File: src/rtl/out_port_alloc.sv
// -----------------------------------------------------------------------------
// out_port_alloc
//
// Output-port allocator for one router output. It collects the per-input
// request bits for this port, arbitrates round-robin among eligible inputs,
// and holds the grant for a whole wormhole packet. Downstream credits are
// tracked per VC, and grants are only issued while the link is up. A
// registered valid/VC/tail strobe describes the flit forwarded in the
// previous cycle.
//
// Build option:
//   ESCAPE_PRIO_EN - when defined, idle-state arbitration prefers eligible
//                    escape-VC (in_vc=1) requesters over normal-VC ones.
//                    Undefined (default): plain round-robin, VC-agnostic.
//
// Parameters:
//   N_IN          number of input units that may request this port
//   CREDIT_DEPTH  downstream buffer slots per VC (credit reset value)
//   CNT_W         credit counter width (must hold CREDIT_DEPTH)
//
// Ports:
//   clk         clock
//   rst_n       synchronous active-low reset
//   req         req[i]: input i holds a flit routed to this port
//   in_vc       VC of input i's flit (0 = normal, 1 = escape)
//   in_tail     input i's current flit is a tail
//   link_up     output link available
//   credit_ret  one credit returned per VC this cycle
//   gnt         combinational one-hot grant; transfer when gnt[i] & req[i]
//   out_valid   registered: a flit was forwarded last cycle
//   out_vc      registered VC of the forwarded flit
//   out_tail    registered tail flag of the forwarded flit
//   locked      a packet is in progress
//   credit_err  sticky: credit returned to an already full counter
// -----------------------------------------------------------------------------
module out_port_alloc #(
    parameter int unsigned N_IN         = 8,
    parameter int unsigned CREDIT_DEPTH = 4,
    parameter int unsigned CNT_W        = 3
) (
    input  logic            clk,
    input  logic            rst_n,
    input  logic [N_IN-1:0] req,
    input  logic [N_IN-1:0] in_vc,
    input  logic [N_IN-1:0] in_tail,
    input  logic            link_up,
    input  logic [1:0]      credit_ret,
    output logic [N_IN-1:0] gnt,
    output logic            out_valid,
    output logic            out_vc,
    output logic            out_tail,
    output logic            locked,
    output logic            credit_err
);

    localparam int unsigned      IDX_W     = (N_IN > 1) ? $clog2(N_IN) : 1;
    localparam logic [CNT_W-1:0] CRED_FULL = CNT_W'(CREDIT_DEPTH);
    localparam logic [IDX_W-1:0] LAST_IDX  = IDX_W'(N_IN - 1);

    typedef enum logic {
        ST_IDLE,
        ST_LOCKED
    } state_e;

    // ------------------------------------------------------------------
    // State
    // ------------------------------------------------------------------
    state_e           state_q, state_d;
    logic [IDX_W-1:0] rr_ptr_q, rr_ptr_d;
    logic [IDX_W-1:0] owner_q, owner_d;
    logic             owner_vc_q, owner_vc_d;
    logic [CNT_W-1:0] credit_q [2];
    logic [CNT_W-1:0] credit_d [2];
    logic             credit_err_q, credit_err_d;
    logic             out_valid_q, out_valid_d;
    logic             out_vc_q, out_vc_d;
    logic             out_tail_q, out_tail_d;

    // ------------------------------------------------------------------
    // Combinational helpers
    // ------------------------------------------------------------------
    logic [N_IN-1:0]  elig;
    logic [N_IN-1:0]  cand;
    logic             arb_found;
    logic [IDX_W-1:0] arb_idx;
    int unsigned      arb_pos;
    logic             owner_elig;
    logic [N_IN-1:0]  gnt_c;
    logic             xfer;
    logic [IDX_W-1:0] xfer_idx;
    logic             xfer_vc;
    logic             xfer_tail;

    always_comb begin
        elig = '0;
        for (int unsigned i = 0; i < N_IN; i++) begin
            elig[i] = req[i] & link_up & (credit_q[in_vc[i]] != '0);
        end
    end

    // The owner's credit check uses the VC captured at the head flit, so
    // body flits are accounted against the same counter as the head.
    assign owner_elig = req[owner_q] & link_up & (credit_q[owner_vc_q] != '0);

    // Round-robin search starting just after rr_ptr_q, wrapping mod N_IN.
    always_comb begin
        cand = elig;
`ifdef ESCAPE_PRIO_EN
        // Restrict the pool to escape-VC requesters whenever any is eligible.
        if ((elig & in_vc) != '0) begin
            cand = elig & in_vc;
        end
`endif
        arb_found = 1'b0;
        arb_idx   = '0;
        arb_pos   = 0;
        for (int unsigned k = 1; k <= N_IN; k++) begin
            arb_pos = 32'(rr_ptr_q) + k;
            if (arb_pos >= N_IN) begin
                arb_pos = arb_pos - N_IN;
            end
            if (!arb_found && cand[IDX_W'(arb_pos)]) begin
                arb_found = 1'b1;
                arb_idx   = IDX_W'(arb_pos);
            end
        end
    end

    // ------------------------------------------------------------------
    // FSM output logic: grant vector
    // ------------------------------------------------------------------
    always_comb begin
        gnt_c = '0;
        if (rst_n) begin
            if (state_q == ST_IDLE) begin
                if (arb_found) begin
                    gnt_c[arb_idx] = 1'b1;
                end
            end else begin
                gnt_c[owner_q] = owner_elig;
            end
        end
    end

    assign xfer      = |(gnt_c & req);
    assign xfer_idx  = (state_q == ST_LOCKED) ? owner_q : arb_idx;
    assign xfer_vc   = (state_q == ST_LOCKED) ? owner_vc_q : in_vc[arb_idx];
    assign xfer_tail = in_tail[xfer_idx];

    // ------------------------------------------------------------------
    // FSM next-state logic
    // ------------------------------------------------------------------
    always_comb begin
        state_d    = state_q;
        rr_ptr_d   = rr_ptr_q;
        owner_d    = owner_q;
        owner_vc_d = owner_vc_q;
        unique case (state_q)
            ST_IDLE: begin
                if (xfer) begin
                    if (xfer_tail) begin
                        // Single-flit packet: no lock, advance the pointer.
                        rr_ptr_d = xfer_idx;
                    end else begin
                        state_d    = ST_LOCKED;
                        owner_d    = xfer_idx;
                        owner_vc_d = xfer_vc;
                    end
                end
            end
            ST_LOCKED: begin
                if (xfer && xfer_tail) begin
                    state_d  = ST_IDLE;
                    rr_ptr_d = owner_q;
                end
            end
            default: state_d = ST_IDLE;
        endcase
    end

    // ------------------------------------------------------------------
    // Credit counters and output strobe
    // ------------------------------------------------------------------
    always_comb begin
        credit_err_d = credit_err_q;
        for (int unsigned v = 0; v < 2; v++) begin
            credit_d[v] = credit_q[v];
            if (xfer && (xfer_vc == 1'(v))) begin
                // A simultaneous return cancels the decrement.
                if (!credit_ret[v]) begin
                    credit_d[v] = credit_q[v] - 1'b1;
                end
            end else if (credit_ret[v]) begin
                if (credit_q[v] == CRED_FULL) begin
                    credit_err_d = 1'b1;
                end else begin
                    credit_d[v] = credit_q[v] + 1'b1;
                end
            end
        end

        out_valid_d = xfer;
        out_vc_d    = out_vc_q;
        out_tail_d  = out_tail_q;
        if (xfer) begin
            out_vc_d   = xfer_vc;
            out_tail_d = xfer_tail;
        end
    end

    // ------------------------------------------------------------------
    // State register
    // ------------------------------------------------------------------
    always_ff @(posedge clk) begin
        if (!rst_n) begin
            state_q      <= ST_IDLE;
            rr_ptr_q     <= LAST_IDX;
            owner_q      <= '0;
            owner_vc_q   <= 1'b0;
            credit_q[0]  <= CRED_FULL;
            credit_q[1]  <= CRED_FULL;
            credit_err_q <= 1'b0;
            out_valid_q  <= 1'b0;
            out_vc_q     <= 1'b0;
            out_tail_q   <= 1'b0;
        end else begin
            state_q      <= state_d;
            rr_ptr_q     <= rr_ptr_d;
            owner_q      <= owner_d;
            owner_vc_q   <= owner_vc_d;
            credit_q[0]  <= credit_d[0];
            credit_q[1]  <= credit_d[1];
            credit_err_q <= credit_err_d;
            out_valid_q  <= out_valid_d;
            out_vc_q     <= out_vc_d;
            out_tail_q   <= out_tail_d;
        end
    end

    assign gnt        = gnt_c;
    assign out_valid  = out_valid_q;
    assign out_vc     = out_vc_q;
    assign out_tail   = out_tail_q;
    assign locked     = (state_q == ST_LOCKED);
    assign credit_err = credit_err_q;

endmodule

File: config.mk
export PLATFORM = asap7
export DESIGN_NAME = out_port_alloc
export DESIGN_NICKNAME = d
export VERILOG_FILES = /design/src/rtl/out_port_alloc.sv
export SDC_FILE = /design/constraint.sdc
export NUM_CORES = 1
export LEC_CHECK = 0
export ABC_CLOCK_PERIOD_IN_PS = 610
export BUFFER_PORTS_ARGS = -buffer_cell BUFx2_ASAP7_75t_R
export CAP_MARGIN = 20
export CORE_MARGIN = 1
export CORE_UTILIZATION = 40
export CORNER = TC
export DETAILED_ROUTE_END_ITERATION = 10
export GPL_ROUTABILITY_DRIVEN = 0
export HOLD_SLACK_MARGIN = 8.0
export SYNTH_ARGS = -nofsm -noshare
export SYNTH_HDL_FRONTEND = slang
export SYNTH_SLANG_ARGS = --single-unit
File: constraint.sdc
# times in ps, capacitances in fF
create_clock -name clk -period 610 [get_ports clk]
set_input_delay 91.5 -clock clk [delete_from_list [all_inputs] [get_ports clk]]
set_output_delay 91.5 -clock clk [all_outputs]
set_load 0.5 [all_outputs]
==> impl_metrics.json, run 1 <==
{
  "rsz0062_at_grt": "yes",
  "clockRootBuffer": "BUFx2",
  "nFillCells": 561,
  "dieHeight_um": 12.3,
  "cp-start-kind": "register",
  "coreArea_um2": 102,
  "path_clk_slew_ps": 37,
  "grt_pass1_wl_um": 1820,
  "yosys_warnings": 1,
  "yosysTopAreaCell": "DFFHQNx1",
  "wl_um": 1140,
  "period_share": 1.02,
  "worstPathRequired_ps": 519,
  "yosysSeqAreaShare": 0.132,
  "cellPowerDensity_nw_per_um2": 13800,
  "fin_area_um2": 56.0,
  "p_seq_frac": 0.090,
  "grt_max_degree": 33,
  "relSlewSlack": 0.569,
  "dr.pass1.iters": 4,
  "drive_gt1_frac": 0.560,
  "wl_m2_um": 441,
  "hold_path_class": "reg2reg",
  "cp_data_arrival_time_ps": 532,
  "sw_frac_of_total": 0.429,
  "place_area_um2": 52.9,
  "synthCells": 365,
  "routed.top_layer": "M5",
  "yosysMostFrequentCell": "INVx1",
  "num_antenna_cells": 0,
  "nets": 519,
  "timing.fmax_mhz": 1600,
  "cts_hold_buf": 0,
  "area.growth.synth_to_final_pct": 32.9,
  "ant_nets": 0,
  "grt_usage": 0.0905,
  "via_count": 4354,
  "fin_ws_ps": -13.8,
  "numCtsBuffers": 3,
  "syn_avg_cell_area_um2": 0.115,
  "p_sw_w": 0.000332,
  "grt_pass1_vias": 3903,
  "crit_type": "reg2out",
  "dieArea_um2": 150,
  "io_pins": 42,
  "finClkSkew_ps": 5.51,
  "rrSetupSlack_ps": -3,
  "cp_max_fo": 8,
  "rows": 37,
  "comb_power_share": 0.886,
  "ys_types": 42,
  "period_minus_slack_ps": 624,
  "wl_m3_um": 561,
  "maxCapViolCount": 0,
  "total_power_w": 0.000773,
  "violations": "setup timing",
  "drc_errors": 0,
  "grt.overflow.total": 0,
  "drv_slew": 0,
  "dp_slack_ps": -27.3,
  "drtIter0Drc": 160,
  "syn_area_um2": 42.1,
  "synth_ff_type": "DFFHQNx1",
  "clk_latency_ps": 48,
  "synth_top_area_frac": 0.132,
  "synthArstFlopShare": 0,
  "finalSetupTns_ps": -75.5,
  "p_int_w": 0.000441,
  "clock_path_buffers": 2,
  "vdd_drop_max_uv": 3420,
  "status": "complete, but fails checks",
  "hpwl_um": 915,
  "synth_common_cells": "36 x INVx1, 30 x AND2x2, 27 x AND3x1",
  "syn_nets": 394,
  "tightestPinTransition_ps": 138,
  "wl_per_cell_um": 2.03,
  "ys_top_cells_by_area": "DFFHQNx1 13%, OA211x2 6.6%, AND2x2 6.2%",
  "port-buffer-count": 41,
  "endpoint_kind": "primary output",
  "start_util": 0.413,
  "via_per_inst": 7.73,
  "ys_ff_latch": 19,
  "die_w_um": 12.3,
  "wl_m4_um": 122,
  "cts_tree": "built",
  "finalSetupViolCount": 14,
  "htree_levels": 1,
  "final_hold_viol_count": 0,
  "clock-sinks": 19,
  "p_leak_nw": 53.6,
  "clockPowerShare": 0.024
}
-- registers in the layout, summed over array words and instances, names as in the netlist, named ones only --
name and count:
credit_err 1, owner_q 3, owner_vc_q 1, locked 1, credit_q 6, out_valid 1
out_vc 1, rr_ptr_q 3, out_tail 1
-- stage by stage --
| step | hold slack (ps) | utilization | cells |
|---|---|---|---|
| after floorplan | 67.8 | - | 365 |
| after global placement | 67.9 | 0.519 | 539 |
| after detailed placement | 68.5 | 0.519 | 539 |
| after CTS | 67.8 | 0.537 | 555 |
| after global routing | 68.5 | 0.549 | 563 |
| final | 67.2 | 0.549 | 563 |
-- per-layer routing --
metal | vias to the layer above | track usage
M1 | 1657 | -
M2 | 2356 | 0.220
M3 | 317 | 0.186
M4 | 24 | 0.0131
M5 | 0 | 0.0158
M6 | 0 | 0
M7 | - | 0
-- worst paths after layout --
check / from / to / depth (start not counted)
max reg2reg: credit_q[0][2] / owner_q[1] / 17
min reg2reg: out_tail / out_tail / 2
max: credit_q[0][2] / gnt[6] / 13
min: out_tail / out_tail / 2
-- power by group through the flow --
| stage | clock network [W] | registers (W) | logic, W |
|---|---|---|---|
| 6_report | 0.0000188 | 0.0000692 | 0.000685 |
| 5_1_grt | 0.0000194 | 0.0000700 | 0.000711 |
| 4_1_cts | 0.0000185 | 0.0000693 | 0.000638 |
| 3_5_place_dp | 0 | 0.0000707 | 0.000614 |
| 3_3_place_gp | 0 | 0.0000706 | 0.000611 |
| 2_1_floorplan | 0 | 0.0000690 | 0.000447 |
-- timing repair --
item                       4_1_cts  5_1_grt
gates cloned                     1        0
pin swaps                       17       19
setup endpoints to repair       11       20
setup buffers                   11        8
gates resized for setup         17       10
-- cell usage in the layout, fill, tap and decap left out, types with 14 or more instances in the layout --
cell | netlist | routed
DFFHQNx1 | 19 | 19
AND3x1 | 27 | 25
INVx1 | 36 | 35
NAND2x1 | 23 | 22
BUFx2 | 15 | 42
BUFx3 | 3 | 92
BUFx6f | 4 | 14
OA211x2 | 24 | 24
OAI21x1 | 19 | 19
OR3x1 | 15 | 15
AND2x2 | 30 | 28
OA21x2 | 16 | 16
-- critical path: stages, from the launching register on --
cell      delay, ps
DFFHQNx1         68
BUFx3            29
AO31x2           24
OAI21x1          21
AO221x1          39
OA211x2          39
OR4x1            43
OR5x1            44
OA211x2          52
OA21x2           32
BUFx3            19
AO32x1           29
AND2x2           22
BUFx3            18
-- cells by family (layout without fill, tap and decap cells) --
group                     Yosys count  count (layout)  synth area share
xor gates and xnor gates            4               4            0.0152
buffers and inverters              60             184            0.0890
and+or+nand+nor                   147             147             0.330
AOI/OAI and AO/OA                 135             135             0.434
DFF                                19              19             0.132
-- layout make-up --
class,instances,area [um2],area share
multi-input combinational,286,33.5,0.599
timing repair buffer,144,12.9,0.230
sequential,19,5.54,0.0990
tap,74,2.16,0.0386
inverter,36,1.59,0.0284
clock buffer,4,0.292,0.00521
(Power assumes the default switching activity.)
==> run 2, diff against run 1 <==
Settings changed: ABC_AREA from default to 1, CELL_PAD_IN_SITES_DETAIL_PLACEMENT from default to 0, CELL_PAD_IN_SITES_GLOBAL_PLACEMENT from default to 1, PLACE_DENSITY_LB_ADDON from default to 0.1.
==> impl_metrics.json, run 2 <==
{
  "status": "complete, but fails checks",
  "violations": "setup timing",
  "nFillCells": 696,
  "period_share": 1.02,
  "syn_area_um2": 47.5,
  "nets": 630,
  "worstPathRequired_ps": 519,
  "ys_ff_latch": 19,
  "syn_nets": 468,
  "htree_levels": 1,
  "dieHeight_um": 12.9,
  "rsz0062_at_grt": "yes",
  "dieArea_um2": 166,
  "cp-start-kind": "register",
  "slowest_delay_ps": 66,
  "port-buffer-count": 41,
  "largest_reg_flops": 6,
  "rows": 40,
  "area.growth.synth_to_final_pct": 39.0,
  "yosysTopAreaCell": "OAI21x1",
  "grt_max_degree": 19,
  "endpoint_kind": "primary output",
  "drtIter0Drc": 57,
  "fin_ws_ps": -11.4,
  "grt_pass1_vias": 4086,
  "synth_ff_type": "DFFHQNx1",
  "relSlewSlack": 0.638,
  "start_util": 0.405,
  "cp_max_fo": 8,
  "timing.fmax_mhz": 1610,
  "critical_path_buf_inv_count": 5,
  "grt_pass1_wl_um": 1920,
  "cp_data_arrival_time_ps": 530,
  "path_clk_slew_ps": 24,
  "finalSetupViolCount": 7,
  "dr.pass1.iters": 2,
  "crit_type": "reg2out",
  "ys_top_cells_by_area": "OAI21x1 17%, AOI21x1 13%, NOR2x1 12%",
  "r2r-start": "credit_q[1][0]",
  "synthArstFlopShare": 0,
  "yosys_warnings": 1,
  "syn_avg_cell_area_um2": 0.108,
  "clock-sinks": 19,
  "die_w_um": 12.9,
  "grt.overflow.total": 0,
  "coreArea_um2": 117,
  "drc_errors": 0,
  "cts_tree": "built",
  "worst_path_max_delay_cell": "DFFHQNx1",
  "via_per_inst": 6.26,
  "critPathLaunch": "credit_q[1][0]",
  "tightestPinTransition_ps": 116,
  "reg_top3": "credit_q x6, owner_q x3, rr_ptr_q x3",
  "synth_common_cells": "68 x OAI21x1, 67 x INVx1, 64 x NOR2x1",
  "clockRootBuffer": "BUFx4",
  "synthCells": 439,
  "ys_types": 33,
  "wl_per_cell_um": 1.76,
  "layout_common_cells": "119 x BUFx3, 68 x OAI21x1, 65 x INVx1, 54 x NOR2x1, 52 x AOI21x1",
  "regArea_um2": 5.58,
  "hold_path_class": "reg2reg",
  "min-delay-start": "out_vc",
  "period_minus_slack_ps": 621,
  "io_pins": 42,
  "yosysMostFrequentCell": "OAI21x1",
  "num_antenna_cells": 0,
  "maxCapViolCount": 0,
  "drv_slew": 0,
  "drive_gt1_frac": 0.418,
  "crit_family": "simple AND/OR/NAND/NOR gates",
  "regMostFlops": "credit_q",
  "critical_path.most_common_cell": "NOR2x1",
  "cp_cell_sequence": "NAND3x2 -> NOR2x2 -> OAI21x1 -> AOI21x1 -> OAI21x1 -> NAND2x2 -> INVx1 -> NOR2x1 -> BUFx3 -> NOR2x1 -> OAI21x1 -> NOR2x1 -> NAND2x1 -> NAND3x1 -> INVx2 -> AOI21x1 -> BUFx3 -> NOR2x1 -> BUFx3",
  "finClkSkew_ps": 3.37,
  "numCtsBuffers": 3,
  "multiInputGateArea_um2": 39.4,
  "clock_path_buffers": 2,
  "final_hold_viol_count": 0,
  "yosysSeqAreaShare": 0.117,
  "rrSetupSlack_ps": -3,
  "synth_top_area_frac": 0.167,
  "ant_nets": 0,
  "finalSetupTns_ps": -41.4,
  "clk_latency_ps": 53,
  "wl_um": 1190,
  "final_common_cell": "BUFx3",
  "hpwl_um": 1010,
  "via_count": 4258,
  "grt_usage": 0.0883
}
==> run 2: path summary, 6_finish.rpt <==
| check | to | cells past startpoint |
|---|---|---|
| worst max-delay path | gnt[5] | 19 |
| worst min-delay path | out_vc | 1 |
| worst max register to register | credit_q[1][2] | 24 |
| worst min register to register | out_vc | 1 |
==> run 2: area by class of cell <==
class	count	share of cell area
Inverter	73	0.0508
Sequential cell	19	0.0845
Timing Repair Buffer	166	0.226
Clock buffer	4	0.00772
Tap cell	80	0.0353
Multi-Input combinational cell	338	0.596
==> run 2: what timing repair did <==
action	CTS	global route
setup buffers	22	9
endpoints found under the setup margin	17	26
resized for setup	16	17
pin swaps	33	15
cloned	1	0
hold buffers	0	0
==> run 2: kinds of logic after synthesis <==
group                  count (synthesis)  share of synthesized area
flip-flops                            19                      0.117
AND/OR/NAND/NOR                      178                      0.400
XOR/XNOR                               8                     0.0273
AO/OA/AOI/OAI                        151                      0.368
buffers and inverters                 83                     0.0883
==> run 2: metrics by stage <==
step           worst slack, ps  area (um2)  hold slack [ps]  instances   util
2_1_floorplan             5.19        47.5             56.9        439      -
3_3_place_gp             -23.2        61.1             58.2        649  0.521
3_5_place_dp             -28.4        61.1             58.0        649  0.521
4_1_cts                  -12.9        63.9             58.8        671  0.546
5_1_grt                  -33.0        66.1             62.3        680  0.564
6_report                 -11.4        66.1             57.8        680  0.564
==> run 2: layer usage <==
metal / up-vias / track usage / part of all wire / routed length, um
M6: 0 / 0 / 0 / 0
M4: 18 / 0.0190 / 0.080 / 96
M1: 1767 / - / - / -
M7: - / 0 / 0 / 0
M2: 2287 / 0.217 / 0.43 / 508
M5: 0 / 0.00969 / 0.013 / 15
M3: 186 / 0.181 / 0.48 / 573
Power of run 2 is not shown: default switching activity piles up to over one toggle a cycle in this logic, so the estimate is an artifact.
==> run 3, diff against run 2 <==
Settings changed: CELL_PAD_IN_SITES_GLOBAL_PLACEMENT 1 to 2, CORE_UTILIZATION 40 to 34, SETUP_SLACK_MARGIN from default to 40.0.
==> impl_metrics.json, run 3 (synthesis gave the netlist of run 2 again) <==
{
  "status": "complete, but fails checks",
  "violations": "setup timing",
  "period_minus_slack_ps": 619,
  "io_pins": 42,
  "cp-start-kind": "register",
  "holdWs_ps": 58.7,
  "ant_nets": 0,
  "clock-sinks": 19,
  "nets": 628,
  "worstPathRequired_ps": 519,
  "final_common_cell": "BUFx3",
  "path_clk_slew_ps": 23,
  "drc_errors": 0,
  "dp_slack_ps": -23.3,
  "start_util": 0.348,
  "hold_path_class": "reg2reg",
  "period_share": 1.02,
  "rsz0062_at_grt": "yes",
  "grt.overflow.total": 0,
  "num_antenna_cells": 0,
  "rows": 43,
  "clock_path_buffers": 2,
  "die_w_um": 13.8,
  "nFillCells": 816,
  "largest_reg_flops": 6,
  "wl_per_cell_um": 1.77,
  "regMostFlops": "credit_q",
  "maxCapViolCount": 0,
  "tightestPinTransition_ps": 102,
  "area.growth.synth_to_final_pct": 40.5,
  "grt_pass1_vias": 4081,
  "numCtsBuffers": 3,
  "grt_pass1_wl_um": 1950,
  "dr.pass1.iters": 3,
  "relSlewSlack": 0.681,
  "drive_gt1_frac": 0.431,
  "cp_data_arrival_time_ps": 528,
  "htree_levels": 1,
  "dieArea_um2": 191,
  "port-buffer-count": 41,
  "cts_tree": "built",
  "via_count": 4264,
  "coreArea_um2": 137,
  "finalSetupViolCount": 7,
  "clockRootBuffer": "BUFx4",
  "fin_ws_ps": -9.30,
  "crit_type": "reg2out",
  "hpwl_um": 1020,
  "reg_top3": "credit_q x6, owner_q x3, rr_ptr_q x3",
  "cp_max_fo": 4,
  "endpoint_kind": "primary output",
  "layout_common_cells": "110 x BUFx3, 68 x OAI21x1, 63 x INVx1, 52 x AOI21x1, 50 x NOR2x1",
  "wl_um": 1210,
  "grt_usage": 0.0781,
  "drtIter0Drc": 62,
  "via_per_inst": 6.23,
  "finClkSkew_ps": 2.40,
  "drv_slew": 0,
  "timing.fmax_mhz": 1610,
  "clk_latency_ps": 52,
  "grt_max_degree": 23,
  "dieHeight_um": 13.8,
  "final_hold_viol_count": 0
}
[run 3: cell types whose count changed in the layout (fill, tap and decap cells not counted), sizes merged]
cell  delta
BUF      -2
[run 3: what timing repair did]
action / CTS / global route
endpoints found under the setup margin: 26 / 27
pin swaps: 52 / 39
hold buffers: 0 / 0
gates cloned: 1 / 0
resized for setup: 39 / 9
setup buffers: 32 / 8
[run 3: through the flow]
step	cells	cell area (um2)	setup TNS, ps	utilization
2_1_floorplan	439	48.0	0	-
3_3_place_gp	639	60.3	-176	0.441
3_5_place_dp	639	60.3	-211	0.441
4_1_cts	676	65.5	-33.0	0.479
5_1_grt	684	66.8	-595	0.488
6_report	684	66.8	-26.9	0.488
[run 3: layout make-up]
cell class	instances	area, um2	area share
Multi-Input combinational cell	338	39.8	0.596
Inverter	73	3.46	0.0518
Timing Repair Buffer	164	15.1	0.226
Tap cell	86	2.51	0.0376
Clock buffer	4	0.379	0.00568
Sequential cell	19	5.58	0.0836
[run 3: layer usage]
layer  routed length, um  vias up  track usage
M1                     -     1765            -
M7                     0        -            0
M5                    24        0       0.0131
M3                   596      125        0.157
M6                     0        0            0
M4                    55       26      0.00907
M2                   536     2348        0.196
[run 3: critical path, stage by stage, from the launching register on]
cell and delay, ps:
DFFHQNx2 74, BUFx6f 27, NAND3x2 22, OAI21x1 19, OAI21x1 21, AOI21x1 20
OAI21x1 26, BUFx3 24, BUFx3 16, AOI22x1 11, NAND3x1 22, NOR2x1 23
OR3x1 33, NOR2x1 25, OAI21x1 21, INVx2 19, AOI21x1 16, BUFx3 23
NOR2x1 9, BUFx3 19
[run 3: path summary, 6_finish.rpt]
kind | from | end | slack [ps] | cells past startpoint
hold reg to reg | out_vc | out_vc | 59 | 1
setup reg to reg | credit_q[0][1] | rr_ptr_q[2] | -1 | 24
setup / recovery | credit_q[0][1] | gnt[6] | -9 | 19
hold / removal | out_vc | out_vc | 59 | 1
Power of run 3 is left out for the same reason.
